This run uses the ASAP7 PDK with modified .lib files. The gates' delay, capacitance and power values were changed, so the results differ from those of the original ASAP7. The other PDK files (.lef, .gds, wire RC) are unchanged.

[src/rtl/csr_pkg.sv]
// Shared encodings for the SPAM-side CSR blocks: write-initiator FSM states
// and the response error codes that other CSR blocks decode.
package csr_pkg;

  localparam logic [1:0] ST_IDLE  = 2'd0;
  localparam logic [1:0] ST_ISSUE = 2'd1;
  localparam logic [1:0] ST_WAIT  = 2'd2;
  localparam logic [1:0] ST_RESP  = 2'd3;

  localparam logic RESP_OK  = 1'b0;
  localparam logic RESP_ERR = 1'b1;

  // Timer width needed to hold the terminal count itself.
  function automatic int timer_width(input int cycles);
    return $clog2(cycles + 1);
  endfunction

endpackage

[src/rtl/csr_timeout_counter.sv]
// Saturating cycle counter with synchronous clear; tc flags that the count
// has reached TIMEOUT_CYCLES, where it then holds.
module csr_timeout_counter
  import csr_pkg::*;
#(
  parameter int TIMEOUT_CYCLES = 1023
) (
  input  logic cclk,
  input  logic rst_cclk,
  input  logic clr,
  input  logic en,
  output logic tc
);

  localparam int CNT_W = timer_width(TIMEOUT_CYCLES);
  localparam logic [CNT_W-1:0] TC_VAL = CNT_W'(TIMEOUT_CYCLES);

  logic [CNT_W-1:0] count_q;

  assign tc = (count_q == TC_VAL);

  always_ff @(posedge cclk) begin
    if (rst_cclk || clr) begin
      count_q <= '0;
    end else if (en && !tc) begin
      count_q <= count_q + 1'b1;
    end
  end

endmodule

[src/rtl/csr_write_initiator.sv]
// Host CSR write front end: issues one strobe per request toward a write-only
// clock-crossing channel and returns one response per request.
module csr_write_initiator
  import csr_pkg::*;
#(
  parameter int NTARGETS       = 4,
  parameter int WIDTH          = 32,
  parameter int ADDR_BITS      = 2,
  parameter int TIMEOUT_CYCLES = 1023
) (
  input  logic                 cclk,
  input  logic                 rst_cclk,
  input  logic                 req_valid_cclk,
  output logic                 req_ready_cclk,
  input  logic [ADDR_BITS-1:0] req_addr_cclk,
  input  logic [WIDTH-1:0]     req_data_cclk,
  output logic                 resp_valid_cclk,
  output logic                 resp_err_cclk,
  output logic [NTARGETS-1:0]  wr_strobe_cclk,
  output logic [WIDTH-1:0]     wr_data_cclk,
  input  logic [NTARGETS-1:0]  wr_wait_cclk,
  input  logic [NTARGETS-1:0]  wr_done_strobe_cclk
);

  logic [1:0]           state_q;
  logic [1:0]           state_d;
  logic [ADDR_BITS-1:0] addr_q;
  logic [WIDTH-1:0]     data_q;
  logic                 err_q;
  logic                 err_d;

  logic [NTARGETS-1:0]  sel;
  logic                 accept;
  logic                 wait_sel;
  logic                 done_sel;
  logic                 issue_fire;
  logic                 tmr_en;
  logic                 tmr_tc;

  function automatic logic addr_mapped(input logic [ADDR_BITS-1:0] a);
    return int'(a) < NTARGETS;
  endfunction

  // Channel select decoded from the latched address; unmapped codes select nothing.
  always_comb begin
    sel = '0;
    for (int i = 0; i < NTARGETS; i++) begin
      sel[i] = (addr_q == ADDR_BITS'(i));
    end
  end

  assign wait_sel = |(wr_wait_cclk & sel);
  assign done_sel = |(wr_done_strobe_cclk & sel);

  assign req_ready_cclk = (state_q == ST_IDLE) && !rst_cclk;
  assign accept         = req_valid_cclk && req_ready_cclk;

  // A timed-out transaction must never strobe, even if the channel frees up.
  assign issue_fire     = (state_q == ST_ISSUE) && !wait_sel && !tmr_tc;
  assign wr_strobe_cclk = issue_fire ? sel : '0;
  assign wr_data_cclk   = data_q;

  assign resp_valid_cclk = (state_q == ST_RESP);
  assign resp_err_cclk   = resp_valid_cclk && (err_q == RESP_ERR);

  assign tmr_en = (state_q == ST_ISSUE) || (state_q == ST_WAIT);

  csr_timeout_counter #(
    .TIMEOUT_CYCLES(TIMEOUT_CYCLES)
  ) u_timer (
    .cclk    (cclk),
    .rst_cclk(rst_cclk),
    .clr     (accept),
    .en      (tmr_en),
    .tc      (tmr_tc)
  );

  always_comb begin
    state_d = state_q;
    err_d   = err_q;
    case (state_q)
      ST_IDLE: begin
        if (accept) begin
          if (addr_mapped(req_addr_cclk)) begin
            state_d = ST_ISSUE;
            err_d   = RESP_OK;
          end else begin
            state_d = ST_RESP;
            err_d   = RESP_ERR;
          end
        end
      end
      ST_ISSUE: begin
        if (tmr_tc) begin
          state_d = ST_RESP;
          err_d   = RESP_ERR;
        end else if (!wait_sel) begin
          state_d = ST_WAIT;
        end
      end
      // Completion takes priority over a timeout in the same cycle.
      ST_WAIT: begin
        if (done_sel) begin
          state_d = ST_RESP;
          err_d   = RESP_OK;
        end else if (tmr_tc) begin
          state_d = ST_RESP;
          err_d   = RESP_ERR;
        end
      end
      ST_RESP: state_d = ST_IDLE;
      default: state_d = ST_IDLE;
    endcase
  end

  always_ff @(posedge cclk) begin
    if (rst_cclk) begin
      state_q <= ST_IDLE;
      addr_q  <= '0;
      data_q  <= '0;
      err_q   <= RESP_OK;
    end else begin
      state_q <= state_d;
      err_q   <= err_d;
      if (accept) begin
        addr_q <= req_addr_cclk;
        data_q <= req_data_cclk;
      end
    end
  end

  a_strobe_onehot : assert property (@(posedge cclk) disable iff (rst_cclk)
    $onehot0(wr_strobe_cclk));
  a_strobe_in_issue : assert property (@(posedge cclk) disable iff (rst_cclk)
    (wr_strobe_cclk != '0) |-> (state_q == ST_ISSUE));

endmodule

[config.mk]
export PLATFORM = asap7
export DESIGN_NAME = csr_write_initiator
export DESIGN_NICKNAME = d
export VERILOG_FILES = /design/src/rtl/csr_pkg.sv /design/src/rtl/csr_timeout_counter.sv /design/src/rtl/csr_write_initiator.sv
export SDC_FILE = /design/constraint.sdc
export NUM_CORES = 1
export LEC_CHECK = 0
export BUFFER_PORTS_ARGS = -buffer_cell BUFx2_ASAP7_75t_R
export CORE_MARGIN = 3
export CORE_UTILIZATION = 35
export CORNER = WC
export CTS_CLUSTER_SIZE = 8
export DETAILED_ROUTE_END_ITERATION = 12
export GPL_TIMING_DRIVEN = 0
export HOLD_SLACK_MARGIN = 8.0
export PLACE_DENSITY = 0.7
export SLEW_MARGIN = 25
export SYNTH_ARGS = -nofsm -noshare
export SYNTH_HDL_FRONTEND = slang
export SYNTH_SLANG_ARGS = --single-unit
export WC_NLDM_LIB_FILES = /design/modified/asap7sc7p5t_AO_RVT_SS_nldm_211120.lib /design/modified/asap7sc7p5t_INVBUF_RVT_SS_nldm_220122.lib /design/modified/asap7sc7p5t_OA_RVT_SS_nldm_211120.lib /design/modified/asap7sc7p5t_SIMPLE_RVT_SS_nldm_211120.lib /design/modified/asap7sc7p5t_SEQ_RVT_SS_nldm_220123.lib
[constraint.sdc]
# times in ps, capacitances in fF
create_clock -name cclk -period 620 [get_ports cclk]
set_input_delay 93 -clock cclk [delete_from_list [all_inputs] [get_ports cclk]]
set_output_delay 93 -clock cclk [all_outputs]
set_load 0.5 [all_outputs]
[asap7_excerpts/config.mk]
# Excerpt of asap7/config.mk
# The design's config.mk overrides what is set with ?=.
export DONT_USE_CELLS          = *x1p*_ASAP7* *xp*_ASAP7*
export DONT_USE_CELLS          += SDF* ICG*
export MIN_ROUTING_LAYER       ?= M2
export MIN_CLK_ROUTING_LAYER   ?= M4
export MAX_ROUTING_LAYER       ?= M7
[asap7_excerpts/tech.lef]
# Excerpt of asap7/lef/asap7_tech_1x_201209.lef
LAYER M2
  TYPE ROUTING ;
  DIRECTION HORIZONTAL ;
  WIDTH 0.018 ;
  PITCH 0.045 0.036 ;
END M2
LAYER M3
  TYPE ROUTING ;
  DIRECTION VERTICAL ;
  PITCH 0.036 ;
  WIDTH 0.018 ;
END M3
LAYER M4
  TYPE ROUTING ;
  DIRECTION HORIZONTAL ;
  PITCH 0.048 ;
  WIDTH 0.024 ;
END M4
LAYER M5
  TYPE ROUTING ;
  DIRECTION VERTICAL ;
  PITCH 0.048 ;
  WIDTH 0.024 ;
END M5
LAYER M6
  TYPE ROUTING ;
  DIRECTION HORIZONTAL ;
  PITCH 0.064 ;
  WIDTH 0.032 ;
END M6
LAYER M7
  TYPE ROUTING ;
  DIRECTION VERTICAL ;
  PITCH 0.064 ;
  WIDTH 0.032 ;
  TYPE ROUTING ;
  DIRECTION VERTICAL ;
END M7
# Excerpt of asap7/lef/asap7sc7p5t_28_R_1x_220121a.lef
SITE asap7sc7p5t
  CLASS CORE ;
  SIZE 0.054 BY 0.270 ;
END asap7sc7p5t
[asap7_excerpts/setRC.tcl]
# Excerpt of asap7/setRC.tcl
# kohm/um and fF/um, for estimates until the routed wires are extracted.
set_layer_rc -layer M2 -resistance 4.62311E-02 -capacitance 1.84542E-01
set_layer_rc -layer M3 -resistance 3.63251E-02 -capacitance 1.53955E-01
set_layer_rc -layer M4 -resistance 2.03083E-02 -capacitance 1.89434E-01
set_layer_rc -layer M5 -resistance 1.93005E-02 -capacitance 1.71593E-01
set_layer_rc -layer M6 -resistance 1.18619E-02 -capacitance 1.76146E-01
set_layer_rc -layer M7 -resistance 1.25311E-02 -capacitance 1.47030E-01
set_wire_rc -signal -resistance 3.23151E-02 -capacitance 1.73323E-01
set_wire_rc -clock -resistance 5.13971E-02 -capacitance 1.44549E-01
[asap7_excerpts/modified/cells.lib]
/* modified .lib: these are not the original PDK's values */
/* Excerpt of the modified library that the flow read. It holds, for a selection of cell families,
   the type with the most total area after synthesis (run 1). It also covers part of the worst setup
   path after layout (run 1). Delay tables are given for some arcs of that path, cut to the rows and
   columns near its slews and loads. The other tables are samples, cut to their first index points.
   Units and nominal conditions, the same in each file, are given once. Other cells, attributes and
   tables are omitted. */
/* /design/modified/asap7sc7p5t_AO_RVT_SS_nldm_211120.lib (modified) */
library (asap7sc7p5t_AO_RVT_SS_nldm_211120) {
  delay_model : table_lookup;
  capacitive_load_unit (1,ff);
  leakage_power_unit : "1pW";
  time_unit : "1ps";
  voltage_unit : "1V";
  nom_voltage : 0.63;
  lu_table_template (delay_template_7x7_x1) {
    variable_1 : input_net_transition;
    variable_2 : total_output_net_capacitance;
  }
  cell (AOI21x1_ASAP7_75t_R) {
    area : 0.11664;
    leakage_power () {
      value : 1266.14;
    }
    pin (Y) {
      direction : output;
      function : "(!A1 * !B) + (!A2 * !B)";
      timing () {
        related_pin : "A1";
        timing_sense : negative_unate;
        timing_type : combinational;
        cell_rise (delay_template_7x7_x1) {
          index_1 ("5, 10");
          index_2 ("0.36, 0.72");
          values ( \
            "12.7672, 15.3729", \
            "14.0274, 16.6521" \
          );
        }
      }
    }
    pin (A1) {
      direction : input;
      capacitance : 0.730909;
      rise_capacitance : 0.724775;
      fall_capacitance : 0.730909;
    }
    pin (A2) {
      direction : input;
      capacitance : 0.6286;
      rise_capacitance : 0.6286;
      fall_capacitance : 0.627003;
    }
    pin (B) {
      direction : input;
      capacitance : 0.757108;
      rise_capacitance : 0.757108;
      fall_capacitance : 0.75561;
    }
  }
}
/* /design/modified/asap7sc7p5t_INVBUF_RVT_SS_nldm_220122.lib (modified) */
library (asap7sc7p5t_INVBUF_RVT_SS_nldm_211120) {
  lu_table_template (delay_template_7x7_x1) {
    variable_1 : input_net_transition;
    variable_2 : total_output_net_capacitance;
  }
  power_lut_template (power_template_7x7_x1) {
    variable_1 : input_transition_time;
    variable_2 : total_output_net_capacitance;
  }
  cell (BUFx3_ASAP7_75t_R) {
    area : 0.08748;
    leakage_power () {
      value : 2998.58;
    }
    pin (Y) {
      direction : output;
      function : "A";
    }
    pin (A) {
      direction : input;
      capacitance : 0.429026;
      rise_capacitance : 0.428989;
      fall_capacitance : 0.429026;
    }
  }
  cell (BUFx6f_ASAP7_75t_R) {
    area : 0.1458;
    pin (Y) {
      direction : output;
      function : "A";
      timing () {
        related_pin : "A";
        timing_sense : positive_unate;
        timing_type : combinational;
        cell_fall (delay_template_7x7_x1) {
          index_1 ("10, 20");
          index_2 ("2.88, 5.76");
          values ( \
            "30.8966, 34.9446", \
            "35.146, 39.2749" \
          );
        }
      }
    }
    pin (A) {
      direction : input;
      capacitance : 0.817045;
      rise_capacitance : 0.817045;
      fall_capacitance : 0.816155;
    }
  }
  cell (INVx1_ASAP7_75t_R) {
    area : 0.04374;
    leakage_power () {
      value : 502.082;
    }
    pin (Y) {
      direction : output;
      function : "!A";
      timing () {
        related_pin : "A";
        timing_sense : negative_unate;
        timing_type : combinational;
        cell_rise (delay_template_7x7_x1) {
          index_1 ("5, 10, 20");
          index_2 ("0.72, 1.44");
          values ( \
            "11.4264, 16.8168", \
            "13.4613, 18.8889", \
            "17.4915, 23.0331" \
          );
        }
      }
      internal_power () {
        related_pin : "A";
        rise_power (power_template_7x7_x1) {
          index_1 ("5, 10");
          index_2 ("0.72, 1.44, 2.88");
          values ( \
            "0.140941, 0.143117, 0.144664", \
            "0.136912, 0.140014, 0.141837" \
          );
        }
      }
    }
    pin (A) {
      direction : input;
      capacitance : 0.509314;
      rise_capacitance : 0.509314;
      fall_capacitance : 0.508739;
    }
  }
}
/* /design/modified/asap7sc7p5t_OA_RVT_SS_nldm_211120.lib (modified) */
library (asap7sc7p5t_OA_RVT_SS_nldm_211120) {
  lu_table_template (delay_template_7x7_x1) {
    variable_1 : input_net_transition;
    variable_2 : total_output_net_capacitance;
  }
  power_lut_template (power_template_7x7_x1) {
    variable_1 : input_transition_time;
    variable_2 : total_output_net_capacitance;
  }
  cell (OAI21x1_ASAP7_75t_R) {
    area : 0.11664;
    leakage_power () {
      value : 1584.64;
    }
    pin (Y) {
      direction : output;
      function : "(!A1 * !A2) + (!B)";
      timing () {
        related_pin : "A1";
        timing_sense : negative_unate;
        timing_type : combinational;
        cell_rise (delay_template_7x7_x1) {
          index_1 ("5, 10, 20");
          index_2 ("0.72, 1.44");
          values ( \
            "25.6906, 33.6401", \
            "28.0889, 36.0007", \
            "33.2323, 41.164" \
          );
        }
      }
      internal_power () {
        related_pin : "B";
        when : "(!A1 * A2)";
        rise_power (power_template_7x7_x1) {
          index_1 ("5, 10");
          index_2 ("0.72, 1.44");
          values ( \
            "0.239488, 0.242484", \
            "0.235231, 0.238221" \
          );
        }
      }
    }
    pin (A1) {
      direction : input;
      capacitance : 0.884286;
      rise_capacitance : 0.884286;
      fall_capacitance : 0.875893;
    }
    pin (A2) {
      direction : input;
      capacitance : 0.751956;
      rise_capacitance : 0.751956;
      fall_capacitance : 0.750349;
    }
    pin (B) {
      direction : input;
      capacitance : 1.0041;
      rise_capacitance : 1.00331;
      fall_capacitance : 1.0041;
    }
  }
}
/* /design/modified/asap7sc7p5t_SIMPLE_RVT_SS_nldm_211120.lib (modified) */
library (asap7sc7p5t_SIMPLE_RVT_SS_nldm_211120) {
  lu_table_template (delay_template_7x7_x1) {
    variable_1 : input_net_transition;
    variable_2 : total_output_net_capacitance;
  }
  cell (AND2x2_ASAP7_75t_R) {
    area : 0.08748;
    pin (Y) {
      direction : output;
      function : "(A * B)";
      timing () {
        related_pin : "B";
        timing_sense : positive_unate;
        timing_type : combinational;
        cell_fall (delay_template_7x7_x1) {
          index_1 ("10, 20, 40, 80");
          index_2 ("1.44, 2.88");
          values ( \
            "33.1467, 38.3203", \
            "37.0795, 42.2503", \
            "45.0008, 50.077", \
            "57.2563, 62.7987" \
          );
        }
      }
    }
    pin (A) {
      direction : input;
      capacitance : 0.469871;
      rise_capacitance : 0.469871;
      fall_capacitance : 0.459012;
    }
    pin (B) {
      direction : input;
      capacitance : 0.514907;
      rise_capacitance : 0.514382;
      fall_capacitance : 0.514907;
    }
  }
  cell (AND3x1_ASAP7_75t_R) {
    area : 0.08748;
    leakage_power () {
      value : 1085.62;
    }
    pin (Y) {
      direction : output;
      function : "(A * B * C)";
      timing () {
        related_pin : "B";
        timing_sense : positive_unate;
        timing_type : combinational;
        cell_fall (delay_template_7x7_x1) {
          index_1 ("20, 40, 80");
          index_2 ("0.72, 1.44");
          values ( \
            "29.3634, 33.7832", \
            "36.2129, 40.7526", \
            "45.3297, 50.0778" \
          );
        }
      }
    }
    pin (A) {
      direction : input;
      capacitance : 0.576101;
      rise_capacitance : 0.574398;
      fall_capacitance : 0.576101;
    }
    pin (B) {
      direction : input;
      capacitance : 0.53669;
      rise_capacitance : 0.53669;
      fall_capacitance : 0.527083;
    }
    pin (C) {
      direction : input;
      capacitance : 0.53586;
      rise_capacitance : 0.53586;
      fall_capacitance : 0.524397;
    }
  }
  cell (NAND2x1_ASAP7_75t_R) {
    area : 0.08748;
    leakage_power () {
      value : 1305.47;
    }
    pin (Y) {
      direction : output;
      function : "(!A) + (!B)";
      timing () {
        related_pin : "A";
        timing_sense : negative_unate;
        timing_type : combinational;
        cell_rise (delay_template_7x7_x1) {
          index_1 ("5, 10, 20");
          index_2 ("0.72, 1.44, 2.88");
          values ( \
            "14.9452, 19.6842, 28.9624", \
            "16.5869, 21.3665, 30.6832", \
            "20.119, 24.8696, 34.1866" \
          );
        }
      }
    }
    pin (A) {
      direction : input;
      capacitance : 0.712172;
      rise_capacitance : 0.712172;
      fall_capacitance : 0.687163;
    }
    pin (B) {
      direction : input;
      capacitance : 0.711822;
      rise_capacitance : 0.711751;
      fall_capacitance : 0.711822;
    }
  }
  cell (NOR3x1_ASAP7_75t_R) {
    area : 0.16038;
    leakage_power () {
      value : 1197.29;
    }
    pin (Y) {
      direction : output;
      function : "(!A * !B * !C)";
      timing () {
        related_pin : "A";
        timing_sense : negative_unate;
        timing_type : combinational;
        cell_rise (delay_template_7x7_x1) {
          index_1 ("5, 10");
          index_2 ("0.72, 1.44");
          values ( \
            "12.3677, 16.6533", \
            "13.3162, 17.6483" \
          );
        }
      }
    }
    pin (A) {
      direction : input;
      capacitance : 1.08825;
      rise_capacitance : 1.08825;
      fall_capacitance : 1.08412;
    }
    pin (B) {
      direction : input;
      capacitance : 1.0549;
      rise_capacitance : 1.02327;
      fall_capacitance : 1.0549;
    }
    pin (C) {
      direction : input;
      capacitance : 1.01519;
      rise_capacitance : 0.977372;
      fall_capacitance : 1.01519;
    }
  }
  cell (OR3x1_ASAP7_75t_R) {
    area : 0.08748;
    leakage_power () {
      value : 1093.58;
    }
    pin (Y) {
      direction : output;
      function : "(A) + (B) + (C)";
    }
    pin (A) {
      direction : input;
      capacitance : 0.576638;
      rise_capacitance : 0.576638;
      fall_capacitance : 0.575861;
    }
    pin (B) {
      direction : input;
      capacitance : 0.536448;
      rise_capacitance : 0.529524;
      fall_capacitance : 0.536448;
    }
    pin (C) {
      direction : input;
      capacitance : 0.536995;
      rise_capacitance : 0.527614;
      fall_capacitance : 0.536995;
    }
  }
  cell (OR3x2_ASAP7_75t_R) {
    area : 0.10206;
    pin (Y) {
      direction : output;
      function : "(A) + (B) + (C)";
      timing () {
        related_pin : "B";
        timing_sense : positive_unate;
        timing_type : combinational;
        cell_fall (delay_template_7x7_x1) {
          index_1 ("20, 40, 80");
          index_2 ("1.44, 2.88");
          values ( \
            "58.6066, 65.2844", \
            "63.006, 69.6887", \
            "72.1233, 78.866" \
          );
        }
      }
    }
    pin (A) {
      direction : input;
      capacitance : 0.577227;
      rise_capacitance : 0.577227;
      fall_capacitance : 0.576217;
    }
    pin (B) {
      direction : input;
      capacitance : 0.534198;
      rise_capacitance : 0.526703;
      fall_capacitance : 0.534198;
    }
    pin (C) {
      direction : input;
      capacitance : 0.565211;
      rise_capacitance : 0.556313;
      fall_capacitance : 0.565211;
    }
  }
  cell (OR5x1_ASAP7_75t_R) {
    area : 0.11664;
    pin (Y) {
      direction : output;
      function : "(A) + (B) + (C) + (D) + (E)";
      timing () {
        related_pin : "A";
        timing_sense : positive_unate;
        timing_type : combinational;
        cell_fall (delay_template_7x7_x1) {
          index_1 ("20, 40, 80");
          index_2 ("1.44, 2.88");
          values ( \
            "70.608, 82.2689", \
            "74.9492, 86.5904", \
            "85.1051, 96.7467" \
          );
        }
      }
    }
    pin (A) {
      direction : input;
      capacitance : 0.507211;
      rise_capacitance : 0.507211;
      fall_capacitance : 0.505025;
    }
    pin (B) {
      direction : input;
      capacitance : 0.456476;
      rise_capacitance : 0.449928;
      fall_capacitance : 0.456476;
    }
    pin (C) {
      direction : input;
      capacitance : 0.454854;
      rise_capacitance : 0.44633;
      fall_capacitance : 0.454854;
    }
    pin (D) {
      direction : input;
      capacitance : 0.456198;
      rise_capacitance : 0.446158;
      fall_capacitance : 0.456198;
    }
    pin (E) {
      direction : input;
      capacitance : 0.495254;
      rise_capacitance : 0.484175;
      fall_capacitance : 0.495254;
    }
  }
  cell (XOR2x2_ASAP7_75t_R) {
    area : 0.16038;
    leakage_power () {
      value : 3225.7;
    }
    pin (Y) {
      direction : output;
      function : "(A * !B) + (!A * B)";
      timing () {
        related_pin : "A";
        timing_sense : positive_unate;
        timing_type : combinational;
        when : "!B";
        cell_rise (delay_template_7x7_x1) {
          index_1 ("5, 10");
          index_2 ("1.44, 2.88, 5.76");
          values ( \
            "49.2428, 58.3446, 74.0269", \
            "51.4142, 60.4965, 76.1677" \
          );
        }
      }
    }
    pin (A) {
      direction : input;
      capacitance : 0.703222;
      rise_capacitance : 0.650311;
      fall_capacitance : 0.703222;
    }
    pin (B) {
      direction : input;
      capacitance : 0.747959;
      rise_capacitance : 0.747959;
      fall_capacitance : 0.741316;
    }
  }
}
/* /design/modified/asap7sc7p5t_SEQ_RVT_SS_nldm_220123.lib (modified) */
library (asap7sc7p5t_SEQ_RVT_SS_nldm_220123) {
  lu_table_template (delay_template_7x7) {
    variable_1 : input_net_transition;
    variable_2 : total_output_net_capacitance;
  }
  power_lut_template (passive_power_template_7x1) {
    variable_1 : input_transition_time;
  }
  cell (DFFHQNx1_ASAP7_75t_R) {
    area : 0.2916;
    leakage_power () {
      value : 3557.51;
    }
    pin (QN) {
      direction : output;
      function : "IQN";
      timing () {
        related_pin : "CLK";
        timing_sense : non_unate;
        timing_type : rising_edge;
        cell_fall (delay_template_7x7) {
          index_1 ("80, 160, 320");
          index_2 ("2.88, 5.76");
          values ( \
            "148.313, 173.274", \
            "167.857, 192.819", \
            "195.215, 220.25" \
          );
        }
      }
    }
    pin (CLK) {
      direction : input;
      capacitance : 0.451104;
      rise_capacitance : 0.451033;
      fall_capacitance : 0.451104;
      internal_power () {
        when : "(!D * !QN)";
        fall_power (passive_power_template_7x1) {
          index_1 ("5, 10, 20");
          values ( \
            "0.491919, 0.489627, 0.485161" \
          );
        }
      }
    }
    pin (D) {
      direction : input;
      capacitance : 0.529973;
      rise_capacitance : 0.529973;
      fall_capacitance : 0.523844;
    }
    ff (IQN,IQNN) {
      clocked_on : "CLK";
      next_state : "!D";
    }
  }
}
Results with the modified .lib:
# Cells and area after synthesis (run 1), for the excerpt's cell types
# synth_cells_by_type
lib_cell,n,area_um2
DFFHQNx1,47,13.705
OAI21x1,37,4.316
INVx1,44,1.925
AND3x1,10,0.875
OR3x1,10,0.875
NAND2x1,8,0.700
AND2x2,6,0.525
BUFx3,6,0.525
XOR2x2,2,0.321
BUFx6f,2,0.292
AOI21x1,2,0.233
OR5x1,2,0.233
NOR3x1,1,0.160
OR3x2,1,0.102
types not in the excerpt (17),67,7.144
total,245,31.930

# Slew, load and delay along the final worst setup path (run 1)
# Loads are pin plus wire capacitance. Wire resistance can move a delay away from a plain table lookup.
# layout_path_start
path_type,reg2out
launch_clk_at_ps,101.9
# layout_arcs
lib_cell,pins,edges,wire_delay_in_ps,input_slew_ps,fanout,load_fF,cell_delay_ps,out_arrival_ps
DFFHQNx1,CLK -> QN,rise -> fall,0.0,86.1,4,3.21,152.6,254.5
OR5x1,A -> Y,fall -> fall,0.3,76.9,2,1.53,85.0,339.7
OR3x2,B -> Y,fall -> fall,0.1,37.1,3,2.88,68.9,408.8
AND3x1,B -> Y,fall -> fall,0.3,32.9,2,1.27,37.2,446.3
AND2x2,B -> Y,fall -> fall,0.0,20.0,1,0.83,34.9,481.2
BUFx6f,A -> Y,fall -> fall,0.0,14.4,1,0.80,29.8,511.0
# layout_capture
t_arrival_ps,511.1
required_ps,527.0
slack_ps,15.9

Results with the modified .lib:
==> results.md, run 1 <==
* Worst slew pin tran at about 90 ps
* TritonCTS Buffers at 5
* Vias in the first global route at ~2300
* Fmax at about 1700 MHz
* RSZ-0062 raised after global routing: true
* Minimum clock period at roughly 600 ps
* Sequential area share after synthesis at approximately 43%
* Port buffer count at between 80 and 90
* Die H at about 16 um
* TritonCTS clock tree: done
* Skew-Pair Late Insertion Delay at around 100 ps
* Setup Skew at roughly 13 ps
* Worst EP required at ~530 ps
* Worst Hold Class: in2reg
* Area delta synth->final at 29.50%
* H-tree levels at 2
* #FFs+latches synth at 47
* Max-Cap Viols at 0
* Drt drc at 0
* HPWL Detailed at roughly 660 um
* Syn Inst Count at ~250
* Most frequent cells in the layout: BUFx2, DFFHQNx1, INVx1
* Detailed Route Iter0 Violations at 35
* M2 wire length at around 270 um
* DR WL/cell at around 2.0 um
* Startpoint type of the worst setup path: register
* Synthesized area at approximately 32 um^2
* Final Instance Area at approximately 41 um^2
* Share of cells above drive strength 1 at 48.53%
* Core Footprint at approximately 87 um^2
* Mean Syn Cell Area at roughly 0.13 um^2
* WL M3 at roughly 310 um
* Tot GR Track Use at ~4%
* Max Fanout on Critical Path at 4
* Syn Nets at 290
* GPL Wtd Cong at 0.4925
* Final wirelength at 810 um
* I/O pins at 84
* Largest net degree at the start of global routing at 15
* Final Non-Filler Cells at about 410
* Arrival @ worst endpoint at between 500 and 600 ps
* 1st-pass router iterations at 2
* Setup CP Type: reg2out
* PnR worst setup slack at approximately 16 ps
* Routed Antenna Nets at 0
* Tcrit/Tclk final at between 90% and 100%
* Placed Area at 39.89 um^2
* Clock Tree Buf Depth at 2
* Via-per-instance ratio at a little under 6
* Pleak at ~0.5 uW
* Endpoints failing setup at 0
* Die Footprint at around 240 um^2
* Clock sinks at 47
* Status: complete, no violations
* Post-layout net count at 384
* CTS root buffer: BUFx2
* ANT cells at 0
* Total congestion overflow at 0
* Row Count at 34
* Crit. End Element: output port
* Worst VDD drop at about 0.0016 V
* Initial cell density of the core at between 30% and 40%
* Max-slew violations at 0
* Hold-fix buffers at CTS at 0
* DP Worst Slack at ~110 ps
* Die W at ~16 um
* DR WL M4 at between 150 and 200 um
* Post-synthesis cell type count at 31
* Placed Instances at between 300 and 400
* Relative slew slack at a little under three quarters
* Overall power at ~240 uW
* Clk slew on worst S/H paths at 86 ps
* Synth warn at 1
* PD cells at approximately 5700 nW/um^2
* Most common cell after layout, fill and taps aside: BUFx2
* Hold Violations, Final at 0
* DR vias at about 2400
* Global-route wire length before repair at around 1.2 mm
[registers in the layout (all words and copies together) (netlist names)]
name / flops
state_q: 2
u_timer.count_q: 10
wr_data_cclk: 32
addr_q: 2
err_q: 1
[cell families after synthesis]
logic type	count (synthesis)	synth area share, %
flops	47	42.92
compound gates	80	27.81
buf+inv	61	11.60
xor+xnor	3	1.507
simple gates	54	16.16
[power by group]
group / internal [uW] / leakage (uW) / switching [uW]
combinational: 50.2 / 0.357 / 37.8
clock: 9.54 / 0.00851 / 22.7
sequential: 107 / 0.149 / 9.93
[cells in the mapped netlist, drive strengths merged]
cell type,n,share of area [%]
DFFHQN,47,43
INV,45,6.2
OAI21,37,14
OA21,35,11
BUF,16,5.4
AND3,11,3.1
OR3,11,3.1
NAND2,8,2.2
AND2,7,2.1
OR4,7,2.2
AND4,3,0.96
AO21,2,0.55
AOI21,2,0.73
OA211,2,0.73
OR2,2,0.55
OR5,2,0.73
XOR2,2,1.0
AOI221,1,0.64
NAND3,1,0.50
NOR2,1,0.27
NOR3,1,0.50
OA22,1,0.46
XNOR2,1,0.50
[area by class of cell]
type,instances,area (um^2)
buffer,15,1.575
sequential,47,13.71
clock buffer,6,0.4520
fill,460,45.90
multi-input combinational,137,14.54
clock inverter,2,0.1750
inverter,45,1.983
tap,68,1.983
timing repair buffer,88,6.940
[worst paths after layout]
path	startpoint	end	slack, ps	cells past startpoint
setup reg to reg	u_timer.count_q[1]$_SDFFE_PP0P_	u_timer.count_q[6]$_SDFFE_PP0P_	84	6
hold / removal	req_data_cclk[27]	wr_data_cclk[27]$_SDFFE_PP0P_	29	2
setup / recovery	u_timer.count_q[1]$_SDFFE_PP0P_	wr_strobe_cclk[1]	16	5
hold reg to reg	u_timer.count_q[9]$_SDFFE_PP0P_	u_timer.count_q[9]$_SDFFE_PP0P_	95	1
[worst max-delay path: stages (launching register included)]
cell      delay (ps)
DFFHQNx1         153
OR5x1             85
OR3x2             69
AND3x1            37
AND2x2            35
BUFx6f            30
[per-stage QoR]
| step | hold WS [ps] | setup TNS [ps] | util [%] |
|---|---|---|---|
| floorplan | 93.38 | 0 | - |
| global placement | 96.28 | 0 | 45.72 |
| detailed placement | 98.15 | 0 | 45.72 |
| CTS | 27.71 | -0.6937 | 47.23 |
| global route | 20.04 | -6.430 | 47.39 |
| finish | 29.16 | 0 | 47.39 |
[metal layers]
metal | GRT usage [%] | part of all wire, % | vias up
M7 | 0 | 0 | -
M6 | 0 | 0 | 0
M5 | 2.507 | 9.6 | 0
M4 | 4.168 | 20 | 46
M3 | 6.438 | 38 | 141
M2 | 6.945 | 33 | 1175
M1 | - | - | 996
[timing repair]
| item | 4_1_cts | 5_1_grt |
|---|---|---|
| setup endpoints to repair | 2 | 4 |
| pin swaps | 3 | 3 |
| resized for setup | 4 | 0 |
| setup buffers | 4 | 2 |
No activity file was read; power rests on OpenSTA's default activity.
==> run 2, diff against run 1 <==
--- a/config.mk
+++ b/config.mk
@@ -5,6 +5,7 @@
 export SDC_FILE = /design/constraint.sdc
 export NUM_CORES = 1
 export LEC_CHECK = 0
+export ABC_AREA = 1
 export BUFFER_PORTS_ARGS = -buffer_cell BUFx2_ASAP7_75t_R
 export CORE_MARGIN = 3
 export CORE_UTILIZATION = 35
@@ -13,7 +14,7 @@
 export DETAILED_ROUTE_END_ITERATION = 12
 export GPL_TIMING_DRIVEN = 0
 export HOLD_SLACK_MARGIN = 8.0
-export PLACE_DENSITY = 0.7
+export PLACE_DENSITY = 0.69
 export SLEW_MARGIN = 25
 export SYNTH_ARGS = -nofsm -noshare
 export SYNTH_HDL_FRONTEND = slang
Results with the modified .lib:
==> results.md, run 2 <==
* Asr flop ratio synth at 0% (unchanged)
* Post-synth top cells: INVx1, DFFHQNx1, BUFx6f
* Crit path max-delay family: simple AND/OR/NAND/NOR gates
* Arrival @ worst endpoint at 487 ps (-24 ps)
* Most frequent CP cell: NOR2x1
* # fillers at 508 (+10%)
* Placed Instances at 421 (+6.6%)
* TritonCTS clock tree: done
* Status: complete, no violations
* CP cell instances: NOR2x1 > NAND3x1 > NOR2x1 > AND2x2 > NOR2x1 > AND3x1 > BUFx2
* Core Footprint at 97.63 um^2 (+12%)
* Final Non-Filler Cells at 429 (+5.1%)
* Port buffer count at 82 (unchanged)
* Via-per-instance ratio at 5.688 (-1.6%)
* Sequential area share after synthesis at 38.27% (-4.6 points)
* Relative slew slack at 66.52% (-5.3 points)
* Die Footprint at 259.7 um^2 (+7.4%)
* Max FFs per register at 32 (unchanged)
* Die H at 16.11 um (+3.6%)
* CP max-delay cell: DFFHQNx1
* Clock sinks at 47 (unchanged)
* Overall power at 247.4 uW (+4.1%)
* Share of cells above drive strength 1 at 43.98% (-4.6 points)
* Drt drc at 0 (unchanged)
* Max Fanout on Critical Path at 4 (unchanged)
* H-tree levels at 2 (unchanged)
* Synth area leader: DFFHQNx1
* Row Count at 36 (+5.9%)
* Endpoints failing setup at 0 (unchanged)
* Worst VDD drop at 0.001416 V (-11%)
* Main synth FF type: DFFHQNx1
* Worst EP required at 527 ps (about the same)
* Tot GR Track Use at 3.768% (-0.22 points)
* Mean Syn Cell Area at 0.1341 um^2 (+2.9%)
* Setup CP Type: reg2out
* Setup Skew at 9.100 ps (-3.643 ps)
* Skew-Pair Late Insertion Delay at 100 ps (-3 ps)
* Worst slew pin tran at 107.1 ps (+17.04 ps)
* Post-layout net count at 402 (+4.7%)
* Top cells by area, synth: DFFHQNx1, BUFx6f, AO32x1
* Synth top area share at 38.27% (-4.6 points)
* Tcrit/Tclk final at 93.54% (-3.9 points)
* Post-synthesis cell type count at 24 (-23%)
* Synthesized area at 35.81 um^2 (+12%)
* Syn Nets at 312 (+7.6%)
* Count leader, synth: INVx1
* #FFs+latches synth at 47 (unchanged)
* Setup TNS Final at 0 ps (unchanged)
* I/O pins at 84 (unchanged)
* Detailed Route Iter0 Violations at 68 (+94%)
* CTS resizes at 0 (-4)
* HPWL Detailed at 685.6 um (+3.8%)
* CTS root buffer: BUFx2
* PnR worst setup slack at 40.07 ps (+24.19 ps)
* DR vias at 2440 (+3.5%)
* DR WL/cell at 1.923 um (-3.1%)
* Area delta synth->final at 24.31%
* Hold Violations, Final at 0 (unchanged)
* Worst Path Buf+Inv at 1 (unchanged)
* Max-Cap Viols at 0 (unchanged)
* RSZ-0062 raised after global routing: false
* Global-route wire length before repair at 1.235 mm (-0.32%)
* Syn Inst Count at 267 (+9.0%)
* Startpoint type of the worst setup path: register
* Final wirelength at 825 um (+1.9%)
* DP Worst Slack at 169.0 ps (+57.69 ps)
* Initial cell density of the core at 36.68% (+0.081 points)
* Crit. End Element: output port
* Largest net degree at the start of global routing at 15 (unchanged)
* Vias in the first global route at 2315 (-0.73%)
* Clock Tree Buf Depth at 2 (unchanged)
* TritonCTS Buffers at 5 (unchanged)
* 1st-pass router iterations at 4 (+2)
* Pleak at 0.6191 uW (+20%)
* Fmax at 1724 MHz (+4.2%)
* Max incr delay on CP at 133 ps (-19 ps)
* Die W at 16.11 um (+3.6%)
* Total congestion overflow at 0 (unchanged)
* Routed Antenna Nets at 0 (unchanged)
* Synth warn at 1 (unchanged)
* PD cells at 5559 nW/um^2 (-3.3%)
* Max-slew violations at 0 (unchanged)
* Most common cell after layout, fill and taps aside: BUFx2
* Most frequent cells in the layout: BUFx2, INVx1, DFFHQNx1
* Worst Hold Class: in2reg
* Minimum clock period at 579.9 ps (-24.19 ps)
* Clk slew on worst S/H paths at 81 ps (-5 ps)
* GPL Wtd Cong at 0.5287 (+7.4%)
* ANT cells at 0 (unchanged)
run 2: tightest hold or removal path: cells and delay by family:
kind | cells | cell delay [ps]
compound gates | 1 | 19
buf+inv | 2 | 59
run 2: report_power, final:
group | switching, uW | total (uW) | internal (uW) | leakage (uW)
clock | 22.4 | 30.9 | 8.41 | 0.00726
combinational | 47.5 | 110 | 62.4 | 0.469
sequential | 4.45 | 106 | 102 | 0.142
total | 74.4 | 247 | 172 | 0.619
run 2: cell type report:
class	count	area [um^2]	area share, %
repair buffers	83	6.051	13.59
flip-flops and latches	47	13.71	30.79
clock buffers	5	0.3645	0.8189
inverters	53	2.406	5.405
plain buffers	49	6.634	14.90
multi-input cells	118	13.06	29.35
well taps	72	2.100	4.717
clock inverters	2	0.1895	0.4258
run 2: cells by family (layout without fill, tap and decap cells):
logic type,Yosys count,count (layout),synth area share (%)
compound gates,51,51,17.26
buf+inv,102,192,25.24
flops,47,47,38.27
simple gates,67,67,19.22
run 2: worst paths after layout:
kind                                    from                              end  slack (ps)  cells past startpoint
min                                 rst_cclk          state_q[1]$_SDFFE_PP0P_          26                      3
max reg2reg          state_q[0]$_SDFFE_PP0P_     wr_data_cclk[9]$_SDFFE_PP0P_         169                      8
max          u_timer.count_q[1]$_SDFFE_PP0P_                wr_strobe_cclk[0]          40                      7
min reg2reg  u_timer.count_q[1]$_SDFFE_PP0P_  u_timer.count_q[1]$_SDFFE_PP0P_          94                      1
run 2: routing by layer:
layer / vias to the layer above / track usage, % / part of all wire (%) / routed length (um)
M3: 149 / 5.829 / 37 / 302
M1: 1014 / - / - / -
M2: 1222 / 6.759 / 34 / 280
M6: 0 / 0 / 0 / 0
M7: - / 0 / 0 / 0
M5: 0 / 2.946 / 11 / 92
M4: 55 / 3.452 / 18 / 149
run 2: stage by stage:
stage | hold WS (ps) | utilization [%] | cell area, um^2
detailed placement | 97.14 | 44.95 | 43.89
floorplan | 83.16 | - | 35.81
global route | 19.62 | 45.59 | 44.51
global placement | 95.50 | 44.95 | 43.89
CTS | 21.87 | 45.59 | 44.51
finish | 25.68 | 45.59 | 44.51
run 2: repair_timing:
action                    CTS  global route
hold buffers                1             0
setup buffers               0             0
hold endpoints to repair    1             0
==> run 3, diff against run 2 <==
--- a/config.mk
+++ b/config.mk
@@ -7,6 +7,8 @@
 export LEC_CHECK = 0
 export ABC_AREA = 1
 export BUFFER_PORTS_ARGS = -buffer_cell BUFx2_ASAP7_75t_R
+export CELL_PAD_IN_SITES_DETAIL_PLACEMENT = 1
+export CELL_PAD_IN_SITES_GLOBAL_PLACEMENT = 1
 export CORE_MARGIN = 3
 export CORE_UTILIZATION = 35
 export CORNER = WC
@@ -14,7 +16,7 @@
 export DETAILED_ROUTE_END_ITERATION = 12
 export GPL_TIMING_DRIVEN = 0
 export HOLD_SLACK_MARGIN = 8.0
-export PLACE_DENSITY = 0.69
+export PLACE_DENSITY = 0.82
 export SLEW_MARGIN = 25
 export SYNTH_ARGS = -nofsm -noshare
 export SYNTH_HDL_FRONTEND = slang
Results with the modified .lib:
==> results.md, run 3 (synthesized netlist as in run 2, its figures left out) <==
* 1st-pass router iterations at 4 (unchanged)
* Placed Instances at 421 (unchanged)
* Pleak at 0.6323 uW (+2.1%)
* ANT cells at 0 (unchanged)
* CP max-delay cell: DFFHQNx1
* CP cell instances: NOR2x1 > NAND3x1 > NOR2x1 > AND2x2 > NOR2x1 > AND3x1 > BUFx2
* Setup Skew at 9.966 ps (+0.8657 ps)
* Reg-to-Reg Start: state_q[0]$_SDFFE_PP0P_
* Max incr delay on CP at 134 ps (about the same)
* Fmax at 1705 MHz (-1.1%)
* GPL Wtd Cong at 0.5051 (-4.5%)
* Total congestion overflow at 0 (unchanged)
* Hold Violations, Final at 0 (unchanged)
* Worst EP required at 527 ps (about the same)
* I/O pins at 84 (unchanged)
* DR WL M4 at 145 um (-2.7%)
* Status: complete, no violations
* Final Non-Filler Cells at 432 (+0.70%)
* Most frequent cells in the layout: BUFx2, INVx1, DFFHQNx1
* Clock Tree Buf Depth at 2 (unchanged)
* Max-slew violations at 0 (unchanged)
* Largest net degree at the start of global routing at 15 (unchanged)
* Share of cells above drive strength 1 at 44.44% (+0.47 points)
* M2 wire length at 294 um (+5.0%)
* Drt drc at 0 (unchanged)
* Port buffer count at 82 (unchanged)
* Final Instance Area at 44.88 um^2 (+0.82%)
* CTS resizes at 0 (unchanged)
* Die Footprint at 259.7 um^2 (unchanged)
* Tcrit/Tclk final at 94.61% (+1.1 points)
* Clock sinks at 47 (unchanged)
* Detailed Route Iter0 Violations at 63 (-7.4%)
* PD cells at 5559 nW/um^2 (about the same)
* Vias in the first global route at 2607 (+13%)
* Most frequent CP cell: NOR2x1
* Worst Setup SP: u_timer.count_q[1]$_SDFFE_PP0P_
* H-tree levels at 2 (unchanged)
* R2r endpoint: wr_data_cclk[9]$_SDFFE_PP0P_
* Row Count at 36 (unchanged)
* Setup crit end: wr_strobe_cclk[0]
* Die H at 16.11 um (unchanged)
* FF-to-FF setup slack at 170 ps (about the same)
* Max Fanout on Critical Path at 4 (unchanged)
* Max-Cap Viols at 0 (unchanged)
* Clk slew on worst S/H paths at 83 ps (+2 ps)
* DR vias at 2463 (+0.94%)
* Post-layout net count at 404 (+0.50%)
* Final wirelength at 886 um (+7.4%)
* Worst Hold Class: in2reg
* Worst slew pin tran at 102.1 ps (-5.061 ps)
* Skew-Pair Late Insertion Delay at 101 ps (about the same)
* CTS root buffer: BUFx2
* Most common cell after layout, fill and taps aside: BUFx2
* Startpoint type of the worst setup path: register
* TritonCTS Buffers at 5 (unchanged)
* Relative slew slack at 68.10% (+1.6 points)
* Core Footprint at 97.63 um^2 (unchanged)
* Worst VDD drop at 0.001598 V (+13%)
* Die W at 16.11 um (unchanged)
* Minimum clock period at 586.6 ps (+6.662 ps)
* Routed Antenna Nets at 0 (unchanged)
* Arrival @ worst endpoint at 494 ps (+7 ps)
* Tot GR Track Use at 4.131% (+0.36 points)
* Endpoints failing setup at 0 (unchanged)
* Via-per-instance ratio at 5.701 (+0.24%)
* Setup CP Type: reg2out
* Initial cell density of the core at 36.68% (unchanged)
* HPWL Detailed at 744.4 um (+8.6%)
* WL M3 at 357 um (+18%)
* TritonCTS clock tree: done
* Worst reg2reg path depth at 8 (unchanged)
* DR WL/cell at 2.051 um (+6.6%)
* Area delta synth->final at 25.33%
* Max FFs per register at 32 (unchanged)
* Global-route wire length before repair at 1.369 mm (+11%)
* Crit. End Element: output port
* Placed Area at 43.89 um^2 (unchanged)
==> run 3: routing by layer <==
metal,global-route usage (%),part of all wire (%)
M7,0,0
M6,0,0
M5,2.750,10
M4,3.869,16
M3,7.227,40
M2,6.783,33
==> run 3: critical path: cells and delay by family, from the launching register on <==
family        cells  cell delay [ps]
buf+inv           1               33
flops             1              134
simple gates      6              224
==> run 3: what timing repair did <==
action / 4_1_cts / 5_1_grt
endpoints found under the setup margin: 0 / 2
setup buffers: 0 / 2
hold buffers: 1 / 0
endpoints found under the hold margin: 1 / 0
==> run 3: power by group <==
group	internal [uW]	leakage [uW]	total [uW]	switching (uW)
sequential	102	0.142	106	4.40
combinational	62.4	0.481	111	47.8
clock	9.58	0.00851	32.6	23.1
total	174	0.632	249	75.3
==> run 3: per-stage QoR <==
stage          power [uW]  setup TNS, ps  setup slack [ps]  util (%)  hold WS, ps
2_1_floorplan       197.3              0             220.4         -        83.16
3_3_place_gp        220.3              0             169.9     44.95        94.23
3_5_place_dp        221.9              0             163.7     44.95        98.59
4_1_cts             253.0              0             22.87     45.67        23.85
5_1_grt             261.8         -2.784            -2.784     45.97        19.47
6_report            249.5              0             33.40     45.97        26.27
==> run 3: final cells by class <==
class / instances / area (um^2)
Buffer: 49 / 6.634
Clock buffer: 6 / 0.4520
Clock inverter: 2 / 0.1750
Fill cell: 668 / 52.75
Inverter: 53 / 2.406
Multi-Input combinational cell: 118 / 13.06
Sequential cell: 47 / 13.71
Tap cell: 72 / 2.100
Timing Repair Buffer: 85 / 6.342
==> run 3: how the worst min path moves through the flow <==
stage	slack, ps	end	cells after the start	startpoint
2_1_floorplan	83	state_q[1]$_SDFFE_PP0P_	1	rst_cclk
3_3_place_gp	94	u_timer.count_q[8]$_SDFFE_PP0P_	1	u_timer.count_q[8]$_SDFFE_PP0P_
3_5_place_dp	99	u_timer.count_q[1]$_SDFFE_PP0P_	1	u_timer.count_q[1]$_SDFFE_PP0P_
4_1_cts	24	state_q[1]$_SDFFE_PP0P_	3	rst_cclk
5_1_grt	19	state_q[1]$_SDFFE_PP0P_	3	rst_cclk
6_report	26	state_q[1]$_SDFFE_PP0P_	3	rst_cclk
